$ cat src/rtl/fifo_write_pointer_ctrl.sv
// fifo_write_pointer_ctrl
// Write-domain pointer and full-flag controller for an asynchronous FIFO.
// Keeps the binary write pointer (address plus wrap bit) and a registered Gray
// copy for the read-domain synchronizer. It gates client writes against the
// synchronized read pointer and flags writes that are dropped while full.
//
// Optional feature: define FIFO_WR_LEVEL_EN to add the registered occupancy
// (w_level) and almost-full (w_almost_full) outputs. This also adds the
// Gray-to-binary conversion of the read pointer that they need.

module fifo_write_pointer_ctrl #(
    parameter int ADDR_WIDTH         = 4,
    parameter int ALMOST_FULL_THRESH = 14
) (
    input  logic                  clk,
    input  logic                  rst,
    input  logic                  w_inc,
    input  logic [ADDR_WIDTH:0]   rd_ptr_gray_sync,
    output logic                  w_en,
    output logic [ADDR_WIDTH-1:0] w_addr,
    output logic [ADDR_WIDTH:0]   w_ptr_bin,
    output logic [ADDR_WIDTH:0]   w_ptr_gray,
    output logic                  w_full,
    output logic                  w_overflow
`ifdef FIFO_WR_LEVEL_EN
    ,
    output logic [ADDR_WIDTH:0]   w_level,
    output logic                  w_almost_full
`endif
);

    localparam int PW  = ADDR_WIDTH + 1;
    localparam int MSB = ADDR_WIDTH;

    // The full test inverts the top two Gray bits, so the address needs at
    // least 2 bits. The almost-full threshold cannot exceed the depth.
    if (ADDR_WIDTH < 2) begin : g_bad_addr_width
        $error("fifo_write_pointer_ctrl: ADDR_WIDTH must be at least 2");
    end
    if (ALMOST_FULL_THRESH > (1 << ADDR_WIDTH)) begin : g_bad_thresh
        $error("fifo_write_pointer_ctrl: ALMOST_FULL_THRESH exceeds FIFO depth");
    end

    logic [PW-1:0] w_ptr_bin_q,  w_ptr_bin_d;
    logic [PW-1:0] w_ptr_gray_q, w_ptr_gray_d;
    logic          w_full_q,     w_full_d;
    logic          w_overflow_q, w_overflow_d;
    logic [PW-1:0] rd_full_cmp;

    // The write strobe uses the registered full flag, so the read pointer has
    // no combinational path to any output.
    assign w_en = w_inc & ~w_full_q;

    // Next-pointer, Gray encoding, full and overflow evaluation
    always_comb begin
        // NOTE: every always_comb output gets a default on entry so that no
        // path through the block can leave it unassigned and infer a latch.
        w_ptr_bin_d  = w_ptr_bin_q + {{ADDR_WIDTH{1'b0}}, w_en};
        w_ptr_gray_d = w_ptr_bin_d ^ (w_ptr_bin_d >> 1);
        // The FIFO is full when the write pointer is exactly one lap ahead of
        // the read pointer. In Gray code, that means the top two bits differ
        // and the rest are equal.
        rd_full_cmp  = {~rd_ptr_gray_sync[MSB:MSB-1], rd_ptr_gray_sync[MSB-2:0]};
        w_full_d     = (w_ptr_gray_d == rd_full_cmp);
        w_overflow_d = w_inc & w_full_q;
    end

    // Pointer, Gray copy, full and overflow registers with synchronous reset
    always_ff @(posedge clk) begin
        // NOTE: sequential state uses non-blocking assignments so that every
        // register samples its pre-edge value; blocking assignments here would
        // create order-dependent races between registers.
        if (rst) begin
            w_ptr_bin_q  <= '0;
            w_ptr_gray_q <= '0;
            w_full_q     <= 1'b0;
            w_overflow_q <= 1'b0;
        end else begin
            w_ptr_bin_q  <= w_ptr_bin_d;
            w_ptr_gray_q <= w_ptr_gray_d;
            w_full_q     <= w_full_d;
            w_overflow_q <= w_overflow_d;
        end
    end

    assign w_addr     = w_ptr_bin_q[ADDR_WIDTH-1:0];
    assign w_ptr_bin  = w_ptr_bin_q;
    assign w_ptr_gray = w_ptr_gray_q;
    assign w_full     = w_full_q;
    assign w_overflow = w_overflow_q;

`ifdef FIFO_WR_LEVEL_EN
    localparam logic [PW-1:0] AF_THRESH = PW'(ALMOST_FULL_THRESH);

    logic [PW-1:0] rd_ptr_bin;
    logic [PW-1:0] w_level_q, w_level_d;
    logic          w_almost_full_q, w_almost_full_d;

    // Gray-to-binary conversion of the read pointer and occupancy evaluation
    always_comb begin
        rd_ptr_bin      = '0;
        rd_ptr_bin[MSB] = rd_ptr_gray_sync[MSB];
        for (int i = MSB - 1; i >= 0; i--) begin
            rd_ptr_bin[i] = rd_ptr_bin[i+1] ^ rd_ptr_gray_sync[i];
        end
        // Pointers carry a wrap bit, so the modular difference covers the
        // full range 0..depth.
        w_level_d       = w_ptr_bin_d - rd_ptr_bin;
        w_almost_full_d = (w_level_d >= AF_THRESH);
    end

    // Occupancy and almost-full registers with synchronous reset
    always_ff @(posedge clk) begin
        if (rst) begin
            w_level_q       <= '0;
            w_almost_full_q <= 1'b0;
        end else begin
            w_level_q       <= w_level_d;
            w_almost_full_q <= w_almost_full_d;
        end
    end

    assign w_level       = w_level_q;
    assign w_almost_full = w_almost_full_q;
`endif

endmodule

$ cat config.mk
export PLATFORM = ihp-sg13g2
export DESIGN_NAME = fifo_write_pointer_ctrl
export DESIGN_NICKNAME = d
export VERILOG_FILES = /design/src/rtl/fifo_write_pointer_ctrl.sv
export SDC_FILE = /design/constraint.sdc
export NUM_CORES = 1
export LEC_CHECK = 0
export BUFFER_PORTS_ARGS = -buffer_cell sg13g2_buf_1
export CAP_MARGIN = 20
export CORE_AREA = 18 18 81 84
export CTS_CLUSTER_SIZE = 5
export DETAILED_ROUTE_END_ITERATION = 8
export DIE_AREA = 0 0 99 102
export GPL_TIMING_DRIVEN = 0
export SLEW_MARGIN = 15
export SYNTH_ARGS = -nofsm -noshare
export SYNTH_HDL_FRONTEND = slang
export SYNTH_SLANG_ARGS = --single-unit
$ cat constraint.sdc
create_clock -name clk -period 1 [get_ports clk]
set_input_delay 0.1 -clock clk [delete_from_list [all_inputs] [get_ports clk]]
set_output_delay 0.1 -clock clk [all_outputs]
set_load 0.02 [all_outputs]
Word-level counts from Yosys, hierarchy flattened
Cells that the tools add are included.
{ "op_classes": {"magnitude_cmp": 0, "shift": 0, "bitwise": 5, "n_div": 0, "mux": 0, "n_mul": 0, "n_reduce_logical": 0, "addsub": 1, "eq_ne": 1} }
{ "ops": {"columns": ["op", "n"], "rows": [
  ["$add A5 B1 Y5", 1],
  ["$eq A5 B5 Y1", 1],
  ["$xor A5 B4 Y5", 1],
  ["$and A1 B1 Y1", 2],
  ["$not A2 Y2", 1],
  ["$not A1 Y1", 1]
]} }
{ "word_totals": {"ff_bits": 12, "output_inout_bits": 17, "memories": 0, "latchBits": 0, "rom_bits": 0, "mem_bits_rw": 0} }

Longest topological paths before layout
Gate-level depths: netlist of run 1.
{ "logic_depth": {"ltp_word": 5, "mapped_depth": 7, "mapped_depth_nobuf": 6} }

Worst setup path after synthesis of run 1
OpenSTA, ideal clock, no wires.
{ "synth_path": {"path_kind": "flip-flop to flip-flop", "from": "register w_full_q (netlist: w_full)", "to": "register w_full_q (netlist: w_full)", "arrival_time_ps": 1131, "setup_ps": 125, "stages_incl_launch_ff": 8, "slack_ps": -256, "path_cell_list": "dfrbpq_1 nor2b_2 and4_1 buf_8 xor2_1 mux2_1 nor3_1 nor4_2"} }
{ "synth_between": {"elab_chain_cells": 5} }
{ "synth_rtl": {"columns": ["item", "line", "rtl"], "rows": [
  ["start, declared", "46", "logic w_full_q, w_full_d;"],
  ["start signal, assigned", "81", "w_full_q <= w_full_d;"],
  ["$not A1 Y1", "52", "assign w_en = w_inc & ~w_full_q;"],
  ["$and A1 B1 Y1", "52", null],
  ["via w_en", "19", "output logic w_en,"],
  ["$add A5 B1 Y5", "58", "w_ptr_bin_d = w_ptr_bin_q + {{ADDR_WIDTH{1'b0}}, w_en};"],
  ["$xor A5 B4 Y5", "59", "w_ptr_gray_d = w_ptr_bin_d ^ (w_ptr_bin_d >> 1);"],
  ["$eq A5 B5 Y1", "64", "w_full_d = (w_ptr_gray_d == rd_full_cmp);"]
]} }
The timed path passes the listed nets, and every way through them passes these cells.
A chain may end at the register's enable or synchronous reset.

Worst setup path after layout of run 1
{ "layout_path": {"from": "register w_ptr_bin_q[0] (netlist: w_ptr_bin[0])", "to": "register w_full_q (netlist: w_full)"} }
{ "layout_between": {"elab_chain_cells": 3} }
{ "layout_rtl": {"columns": ["item", "line", "rtl"], "rows": [
  ["start, declared", "44", "logic [PW-1:0] w_ptr_bin_q, w_ptr_bin_d;"],
  ["start signal, assigned", "79", "w_ptr_bin_q <= w_ptr_bin_d;"],
  ["$add A5 B1 Y5", "58", null],
  ["$xor A5 B4 Y5", "59", null],
  ["$eq A5 B5 Y1", "64", null]
]} }
Every way passes these cells.

==> metrics.md, run 1 <==
| Metric | Value |
|---|---|
| Number of max-cap violations | `0` |
| GRT Total Usage | `0.0346` |
| Rows | `17` |
| Hold_ws | `slightly above 0.09 ns` |
| Metal3 wire len | `between 800 and 900 microns` |
| Failing checks | `negative setup slack` |
| Avg WL per Cell | `between 15 and 20 microns` |
| Die width | `99 microns` |
| Top cells by count, synth | `11 x dfrbpq_1, 9 x nor2_1, 9 x xnor2_1` |
| Hold Path Class | `input pin to flop` |
| Hold path endpoint | `w_overflow$_SDFF_PP0_` |
| Setup slack after layout | `-0.0983 ns` |
| Synth cell types | `20` |
| Final Instance Area | `approximately 0.0015 sq mm` |
| Number of CTS-inserted buffers | `3` |
| CTS tree | `done` |
| Worst Setup End Kind | `flop` |
| Final Non-Filler Cells | `~110` |
| Syn Inst Count | `63` |
| Initial core utilization | `0.275` |
| Status | `complete, but fails checks` |
| Worst relative slew slack | `0.933` |
| Vias | `499` |
| Mean Syn Cell Area | `roughly 17 sq um` |
| R2R Setup Slk | `-0.1 ns` |
| WL final | `between 2000 and 2500 microns` |
| Area occupied by multi-input gates | `between 400 and 500 sq um` |
| Hold Crit Depth | `3` |
| Most common cell in the netlist | `dfrbpq_1` |
| Total power | `roughly 900 uW` |
| Pins Over Slew Limit | `0` |
| Final Hold Viols | `0` |
| Full die area | `a little over 0.01 sq mm` |
| Placed Instance Area | `between 0.001 and 0.0015 sq mm` |
| CTS Hold Buffers Added | `0` |
| Vias in the first global route | `~550` |
| Via/cell ratio | `4.46` |
| Max frequency | `approximately 900 MHz` |
| Yosys reg bits | `11` |
| CTS H-Tree Depth | `1` |
| Startpoint Class | `flop` |
| # setup viols final | `2` |
| Static leakage | `roughly 0.16 uW` |
| Crit path DAT | `~1.1 ns` |
| I/O pins | `25` |
| Peak supply drop | `between 4000 and 5000 uV` |
| Leading area contributor after synthesis | `dfrbpq_1` |
| Tightest Pin Transition | `about 0.17 ns` |
| Routed wl Metal4 | `10 microns` |
| Synthesized area | `about 0.0011 sq mm` |
| Top_reg_cell synth | `dfrbpq_1` |
| RSZ-0062 raised after global routing | `true` |
| Reg clk slew, reported paths | `~0.060 ns` |
| Routed Antenna Nets | `0` |
| R2R Path End | `w_full$_SDFF_PP0_` |
| Final-layout fill cell count | `roughly 270` |
| Synth Warn # | `1` |
| Share of layout cells above drive strength 1 | `0.152` |
| Largest net degree at the start of global routing | `9` |
| FF-to-FF path depth | `6` |
| Hold Path Origin | `w_inc` |
| FF+latch area | `about 550 sq um` |
| Tap Count | `0` |
| DP Wirelength | `between 1500 and 2000 microns` |
| Required @ worst endpoint | `1.03 ns` |
| Longest Clk Path Bufs | `2` |
| Antenna violations before repair | `0` |
| Port Buf Inserts | `24` |
| Clock Latency Late Sink | `~0.16 ns` |
| Top cell type's share of synthesized area | `0.489` |
| FF-to-FF Start | `w_ptr_bin[0]$_SDFF_PP0_` |
| Max-fanout violation count | `0` |
| Residual DRC | `0` |
| CTS root buffer | `buf_2` |
| Tmin final | `1.10 ns` |
| RePlAce Congestion | `~0.46` |
| Nets | `about 120` |
| Main area contributors after synthesis | `dfrbpq_1 49%, xnor2_1 12%, xor2_1 6.6%` |
| Pre-antenna DRT Iters | `3` |
| # placed instances | `roughly 100` |
| Core box area | `around 0.004 sq mm` |
| Clock Skew | `between 0.001 and 0.0015 ns` |
| Remaining Overflow, GRT | `0` |
| Power per cell area | `597 mW/mm^2` |
| Setup TNS | `-0.0991 ns` |
| First-pass GRT wire length | `roughly 3700 microns` |
| Worst-path fanout max | `8` |
| Sequential share of the synthesized area | `0.489` |
| Height of the die | `around 100 microns` |
| Critical path class | `flop to flop` |
| # clock sinks | `11` |
| Iteration-0 DRC Markers | `25` |
| Metal2 wire length | `~1400 microns` |
| Ant diodes | `0` |
| Layout area overhead | `36.6%` |
| Fin crit share | `1.10` |
routing by layer:
layer   GRT usage  share of wire  vias to the layer above
Metal5          0              0                        -
Metal4          0         0.0045                        0
Metal3     0.0427           0.39                        2
Metal2      0.102           0.61                      205
Metal1          -              -                      292
placed cells by master, fill, tap and decap left out, drive strengths merged:
master and count:
buf 45, tiehi 11, dfrbpq 11, nor2 9, xnor2 9, xor2 5
nor2b 5, inv 3, nand2 3, and4 2, nor4 2, nor3 2
nand3 1, a21oi 1, and3 1, mux2 1, nand2b 1
flip-flops by register name (all words and copies together) (netlist names):
signal and cells:
w_full 1, w_overflow 1, w_ptr_bin 5, w_ptr_gray 4
final cells by class:
| cell class | instances | area share |
|---|---|---|
| tie cells | 11 | 0.0531 |
| multi-input cells | 42 | 0.327 |
| clock buffers | 3 | 0.0181 |
| plain buffers | 7 | 0.0446 |
| inverters | 2 | 0.00724 |
| flip-flops and latches | 11 | 0.363 |
| repair buffers | 35 | 0.183 |
| clock inverters | 1 | 0.00362 |
repair_timing:
action                                  CTS  global route
setup buffers                            10             4
endpoints found under the hold margin     0             0
gates cloned                              0             0
pin swaps                                 2             2
gates resized for setup                   4             6
endpoints found under the setup margin    1             7
how the worst max path moves through the flow:
| stage | start | to | slack [ns] | depth (start not counted) |
|---|---|---|---|---|
| finish | w_ptr_bin[0]$_SDFF_PP0_ | w_full$_SDFF_PP0_ | -0.1 | 6 |
| floorplan | w_full$_SDFF_PP0_ | w_full$_SDFF_PP0_ | -0.18 | 7 |
| detailed placement | w_inc | w_full$_SDFF_PP0_ | -0.21 | 8 |
| CTS | w_full$_SDFF_PP0_ | w_full$_SDFF_PP0_ | -0.11 | 7 |
| global placement | w_inc | w_full$_SDFF_PP0_ | -0.19 | 8 |
| global route | w_full$_SDFF_PP0_ | w_full$_SDFF_PP0_ | -0.18 | 7 |
kinds of logic after synthesis:
family	count (synthesis)	synth area share
multiplexers	1	0.0165
AO/OA/AOI/OAI	1	0.00824
XOR/XNOR	14	0.185
other	1	0.00659
flip-flops	11	0.489
AND/OR/NAND/NOR	26	0.224
buffers and inverters	9	0.0708
power breakdown:
part | total [uW] | internal, uW | switching (uW)
Clock | 151 | 62.9 | 87.5
Sequential | 630 | 617 | 12.6
Combinational | 118 | 53.1 | 65.0
Total | 898 | 733 | 165
worst max-delay path: stages, from the launching register on:
cell      delay (ns)
dfrbpq_2        0.25
and4_1          0.21
buf_8           0.09
xnor2_1         0.11
and4_1          0.18
nor3_2          0.05
nor4_2          0.08
metrics by stage:
step	setup slack, ns	util
floorplan	-0.180	-
global placement	-0.187	0.338
detailed placement	-0.213	0.342
CTS	-0.108	0.371
global route	-0.182	0.375
finish	-0.0983	0.375
Power figures use the tool's default switching activity.
==> run 2: changes to the inputs <==
Settings changed: CORE_AREA 18 18 81 84 to 20 20 83 86, DIE_AREA 0 0 99 102 to 0 0 103 106.
==> run 2 against run 1 <==
  * The run still ends with negative setup slack unresolved
  * Global-route usage fell by 0.50 points
  * Wire length is 9.5% lower
  * Die area increased by 8.1%
  * Worst hold slack lost 0.0063 ns
  * Count of clock-buffer cells in the layout stayed put
  * Sequential share of layout area grew 0.90 points
  * Clock power up 3%
  * Clock skew increased by 0.00086 ns
  * Critical path type unchanged
  * Largest power group unchanged
==> metrics.md, run 2 (synthesis gave the netlist of run 1 again) <==
| Metric | Value |
|---|---|
| Status | `complete, but fails checks` |
| Failing checks | `negative setup slack` |
| Longest Clk Path Bufs | `2` |
| Remaining Overflow, GRT | `0` |
| Max-fanout violation count | `0` |
| Rows | `16` |
| Routed Antenna Nets | `0` |
| CP max-delay cell | `dfrbpq_2` |
| Placed Instance Area | `0.00137 sq mm` |
| Worst-path fanout max | `4` |
| Vias | `approximately 460` |
| Critical path class | `flop to flop` |
| Number of max-cap violations | `0` |
| Int Power | `between 700 and 800 uW` |
| GRT Total Usage | `0.0297` |
| # clock sinks | `11` |
| Ant diodes | `0` |
| Static leakage | `~0.15 uW` |
| Tmin final | `about 1.1 ns` |
| Fin crit share | `1.06` |
| Worst relative slew slack | `0.932` |
| Peak supply drop | `2160 uV` |
| RSZ-0062 raised after global routing | `true` |
| Buf/Inv on CP | `1` |
| WL final | `around 2000 microns` |
| Pins Over Slew Limit | `0` |
| Reg clk slew, reported paths | `0.06 ns` |
| Area occupied by multi-input gates | `499 sq um` |
| Die width | `between 100 and 150 microns` |
| Nets | `approximately 120` |
| # setup viols final | `1` |
| Share of layout cells above drive strength 1 | `0.119` |
| CP max stage delay | `approximately 0.20 ns` |
| Sw Pwr | `166 uW` |
| Final Core Density | `0.389` |
| Pre-antenna DRT Iters | `4` |
| Tightest Pin Transition | `about 0.17 ns` |
| I/O pins | `25` |
| Final Hold Viols | `0` |
| Max frequency | `~950 MHz` |
| CTS root buffer | `buf_2` |
| FF+latch area | `roughly 550 sq um` |
| Worst slack, placed | `-0.205 ns` |
| Logic pwr share | `0.126` |
| Height of the die | `~110 microns` |
| Largest net degree at the start of global routing | `9` |
| CTS tree | `done` |
| DP Wirelength | `approximately 1600 microns` |
| Most common cell after layout, fill and taps aside | `buf_1` |
| CTS Hold Buffers Added | `0` |
| Core box area | `approximately 0.0038 sq mm` |
| GRT Metal3 Usage | `0.0313` |
| Crit path cell chain | `nor2b_2 -> and4_1 -> buf_8 -> xor2_1 -> mux2_1 -> nor3_2 -> nor4_2` |
| Iteration-0 DRC Markers | `19` |
| Required @ worst endpoint | `roughly 1.1 ns` |
| Layout area overhead | `33.3%` |
| Clock Skew | `between 0.002 and 0.0025 ns` |
| Clock Latency Late Sink | `about 0.16 ns` |
| Metal4 GRT Util | `0` |
| Most frequent cells in the layout | `38 x buf_1, 11 x tiehi, 9 x nor2_1, 9 x xnor2_1, 7 x dfrbpq_1` |
| Max reg flops | `5` |
| Setup TNS | `-0.0568 ns` |
| Port Buf Inserts | `24` |
| Reg power frac | `0.700` |
| Power per cell area | `between 600 and 700 mW/mm^2` |
| Initial core utilization | `0.292` |
| Setup slack after layout | `-0.0568 ns` |
| Full die area | `about 0.011 sq mm` |
| FF-to-FF path depth | `7` |
| Busiest metal layer after global routing | `Metal2` |
| Startpoint Class | `flop` |
| Tap Count | `0` |
| CP top delay family | `simple AND/OR/NAND/NOR gates` |
| Crit path DAT | `1.11 ns` |
| Vias in the first global route | `506` |
| Avg WL per Cell | `between 15 and 20 microns` |
| Via/cell ratio | `4.24` |
| First-pass GRT wire length | `~3400 microns` |
| Critical path depth in cells | `7` |
| Residual DRC | `0` |
| Final Instance Area | `0.00147 sq mm` |
| Clock Power Share | `0.174` |
| Global routing usage on Metal2 | `0.0979` |
| Hold Path Class | `input pin to flop` |
| Antenna violations before repair | `0` |
| Hold Crit Depth | `3` |
| CTS H-Tree Depth | `1` |
| Sw frac | `0.185` |
| RePlAce Congestion | `~0.47` |
| Worst Setup End Kind | `flop` |
| Number of CTS-inserted buffers | `3` |
| Final-layout fill cell count | `roughly 260` |
## run 2: changes by cell type in the layout (fill, tap and decap cells not counted), sizes merged
cell  before  now
buf       45   42
## run 2: power groups by stage
stage               Sequential (uW)  Combinational [uW]  Clock [uW]
global route                    627                 126         186
detailed placement              636                 111           0
finish                          627                 113         156
global placement                636                 108           0
floorplan                       646                66.4           0
CTS                             626                 115         164
## run 2: layout make-up
cell class	count	area share
multi-input cells	42	0.340
clock buffers	3	0.0185
flip-flops and latches	11	0.372
inverters	2	0.00742
clock inverters	1	0.00371
tie cells	11	0.0544
repair buffers	32	0.158
plain buffers	7	0.0457
## run 2: worst paths after layout
check	startpoint	endpoint	slack [ns]
setup / recovery	w_full$_SDFF_PP0_	w_full$_SDFF_PP0_	-0.06
hold / removal	w_inc	w_overflow$_SDFF_PP0_	0.09
setup reg to reg	w_full$_SDFF_PP0_	w_full$_SDFF_PP0_	-0.06
hold reg to reg	w_ptr_bin[0]$_SDFF_PP0_	w_ptr_bin[0]$_SDFF_PP0_	0.37
## run 2: what timing repair did
| action | CTS | global route |
|---|---|---|
| setup buffers | 6 | 0 |
| resized for setup | 4 | 1 |
| pin swaps | 3 | 1 |
| endpoints found under the setup margin | 1 | 2 |
## run 2: metal layers
metal / up-vias / part of all wire / routed length (microns)
Metal1: 285 / - / -
Metal2: 173 / 0.69 / 1380
Metal3: 4 / 0.29 / 595
Metal4: 0 / 0.019 / 38
Metal5: - / 0 / 0
## run 2: worst min-delay path: stages
cell	delay (ns)
buf_1	0.06
nand2_1	0.03
nor2_1	0.03
## run 2: stage by stage
step           hold WS [ns]  power (uW)  std cells
3_3_place_gp          0.252         744         97
3_5_place_dp          0.260         747         99
6_report             0.0868         896        109
4_1_cts              0.0779         905        109
5_1_grt              0.0795         940        109
2_1_floorplan         0.182         712         73
==> run 3: changes to the inputs <==
Settings changed: ABC_AREA from default to 1, BUFFER_PORTS_ARGS -buffer_cell sg13g2_buf_1 to default, DONT_BUFFER_PORTS from default to 1, TNS_END_PERCENT from default to 20.
==> run 3 against run 2 <==
  * The flow still finishes with violations (negative setup slack)
  * Clock skew increased by 0.0083 ns
  * Area after synthesis is 4.6% higher
  * Flip-flop and latch count did not move
  * Critical path depth rose by 3
  * Worst hold slack worse by 0.067 ns
  * Setup slack worse by 0.087 ns
  * Cell count is 1.8% lower
  * Count of clock-buffer cells in the layout unchanged
  * Die area is the same
  * Synthesized cell count is 35% higher
  * Fmax shrank 7.6%
==> metrics.md, run 3 <==
| Metric | Value |
|---|---|
| Status | `complete, but fails checks` |
| Failing checks | `negative setup slack` |
| Full die area | `0.0109 sq mm` |
| Core box area | `0.00377 sq mm` |
| Static leakage | `~0.15 uW` |
| Ant diodes | `0` |
| Yosys reg bits | `11` |
| First-pass GRT wire length | `3820 microns` |
| Most frequent CP cell | `nand2_1` |
| Pins Over Slew Limit | `0` |
| Avg WL per Cell | `about 23 microns` |
| Top_reg_cell synth | `dfrbpq_1` |
| Clock Latency Late Sink | `approximately 0.17 ns` |
| CTS tree | `done` |
| Setup slack after layout | `-0.143 ns` |
| Tap Count | `0` |
| Initial core utilization | `0.305` |
| Hold Path Class | `input pin to flop` |
| Max frequency | `~870 MHz` |
| DP Wirelength | `1950 microns` |
| Top cell type's share of synthesized area | `0.468` |
| Sequential share of the synthesized area | `0.468` |
| RSZ-0062 raised after global routing | `true` |
| Height of the die | `roughly 110 microns` |
| WL final | `approximately 2500 microns` |
| Share of layout cells above drive strength 1 | `0.150` |
| CP max stage delay | `about 0.25 ns` |
| Final Core Density | `0.360` |
| Iteration-0 DRC Markers | `39` |
| Critical path class | `flop to flop` |
| Residual DRC | `0` |
| Synth Warn # | `1` |
| Power per cell area | `631 mW/mm^2` |
| Leading area contributor after synthesis | `dfrbpq_1` |
| Crit path DAT | `roughly 1.2 ns` |
| Via/cell ratio | `roughly 5.4` |
| Max-fanout violation count | `0` |
| CTS H-Tree Depth | `1` |
| Top cells by count, synth | `20 x nand2_1, 19 x nand3_1, 11 x dfrbpq_1` |
| CP max-delay cell | `dfrbpq_2` |
| Antenna violations before repair | `0` |
| Clock Skew | `approximately 0.011 ns` |
| Synthesized area | `roughly 0.0012 sq mm` |
| Syn Inst Count | `85` |
| Vias | `between 500 and 600` |
| Remaining Overflow, GRT | `0` |
| Layout area overhead | `18.0%` |
| Worst relative slew slack | `0.917` |
| Synth cell types | `16` |
| Fin crit share | `1.14` |
| Worst-path fanout max | `3` |
| Number of max-cap violations | `0` |
| Reg clk slew, reported paths | `about 0.070 ns` |
| Routed Antenna Nets | `0` |
| Longest Clk Path Bufs | `2` |
| Startpoint Class | `flop` |
| Port Buf Inserts | `0` |
| Mean Syn Cell Area | `approximately 14 sq um` |
| Rows | `16` |
| Peak supply drop | `between 6000 and 7000 uV` |
| Most frequent cells in the layout | `19 x nand3_1, 19 x nand2_1, 11 x tiehi, 10 x inv_1, 9 x buf_1` |
| # setup viols final | `3` |
| CTS root buffer | `buf_2` |
| GRT Total Usage | `0.0333` |
| I/O pins | `25` |
| Total power | `857 uW` |
| RePlAce Congestion | `0.504` |
| Tmin final | `approximately 1.1 ns` |
| Tightest Pin Transition | `around 0.21 ns` |
| Final-layout fill cell count | `260` |
| Required @ worst endpoint | `between 1 and 1.5 ns` |
| Buf/Inv on CP | `1` |
| Largest net degree at the start of global routing | `8` |
| Crit path cell chain | `nor2_2 -> nand3_1 -> buf_4 -> nand2_2 -> nand2_1 -> nand3_1 -> nand2_1 -> nor2_2 -> nand2_1 -> nor2_1` |
| Most common cell in the netlist | `nand2_1` |
| Nets | `around 120` |
| Die width | `around 100 microns` |
| Pre-antenna DRT Iters | `4` |
| Main area contributors after synthesis | `dfrbpq_1 47%, nand3_1 15%, nand2_1 13%` |
| Final Hold Viols | `0` |
| CP top delay family | `simple AND/OR/NAND/NOR gates` |
| Vias in the first global route | `550` |
| Max reg flops | `5` |
| # clock sinks | `11` |
| Worst Setup End Kind | `flop` |
| Number of CTS-inserted buffers | `3` |
## run 3: cell types whose count changed in the layout (fill, tap and decap cells not counted), sizes merged, moves of 2 or more
cell | previous run | this run
a21oi | 1 | 5
and3 | 1 | 3
and4 | 2 | 0
buf | 42 | 15
inv | 3 | 12
nand2 | 3 | 21
nand3 | 1 | 19
nor2 | 9 | 4
nor2b | 5 | 0
nor4 | 2 | 0
xnor2 | 9 | 0
xor2 | 5 | 0
## run 3: repair_timing
action / in CTS / in global routing
endpoints found under the setup margin: 5 / 6
hold buffers: 1 / 0
pin swaps: 3 / 6
gates resized for setup: 1 / 1
cloned: 0 / 0
hold endpoints to repair: 7 / 0
setup buffers: 6 / 1
## run 3: final timing paths
path / start / end / slack (ns) / depth (start not counted)
hold reg to reg: w_full$_SDFF_PP0_ / w_overflow$_SDFF_PP0_ / 0.35 / 2
setup / recovery: w_full$_SDFF_PP0_ / w_full$_SDFF_PP0_ / -0.14 / 10
hold / removal: w_inc / w_overflow$_SDFF_PP0_ / 0.02 / 2
setup reg to reg: w_full$_SDFF_PP0_ / w_full$_SDFF_PP0_ / -0.14 / 10
## run 3: cell families (layout without fill, tap and decap cells)
family                 Yosys count  in the layout  share of synthesized area
flip-flops                      11             11                      0.468
AND/OR/NAND/NOR                 52             52                      0.394
other                            1             11                    0.00630
buffers and inverters           16             28                     0.0929
AO/OA/AOI/OAI                    5              5                     0.0394
## run 3: area by class of cell
cell class | count | area [sq um] | area share
inverter | 11 | 70.8 | 0.0521
buffer | 5 | 36.3 | 0.0267
multi-input combinational | 57 | 506 | 0.372
sequential | 11 | 544 | 0.401
timing repair buffer | 8 | 88.9 | 0.0654
tie | 11 | 79.8 | 0.0587
clock buffer | 3 | 27.2 | 0.0200
clock inverter | 1 | 5.44 | 0.00401
## run 3: metal layers
metal   wire length (microns)  GRT usage  up-vias
Metal2                   1310     0.0809      244
Metal5                      0          0        -
Metal1                      -          -      315
Metal4                     61          0        0
Metal3                   1130     0.0560       18
## run 3: worst reg2reg max path, stage by stage (launching register included)
cell and delay (ns):
dfrbpq_2 0.25, nor2_2 0.16, nand3_1 0.13, buf_4 0.11, nand2_2 0.04, nand2_1 0.05, nand3_1 0.05, nand2_1 0.07
nor2_2 0.05, nand2_1 0.06, nor2_1 0.05
## run 3: stage by stage
stage                     setup slack (ns)  cell area, sq um  setup TNS, ns  hold WS (ns)  std cells
after floorplan                    0.00346              1230              0         0.153         95
after global placement              -0.132              1230         -0.150         0.159         95
after detailed placement            -0.194              1230         -0.273         0.158         95
after CTS                           -0.131              1350         -0.191        0.0139        106
after global routing                -0.258              1360         -0.571       0.00979        107
final                               -0.143              1360         -0.179        0.0194        107
## run 3: where the power goes
part | switching (uW) | internal, uW
Combinational | 47.5 | 28.4
Clock | 89.9 | 63.0
Sequential | 17.5 | 610
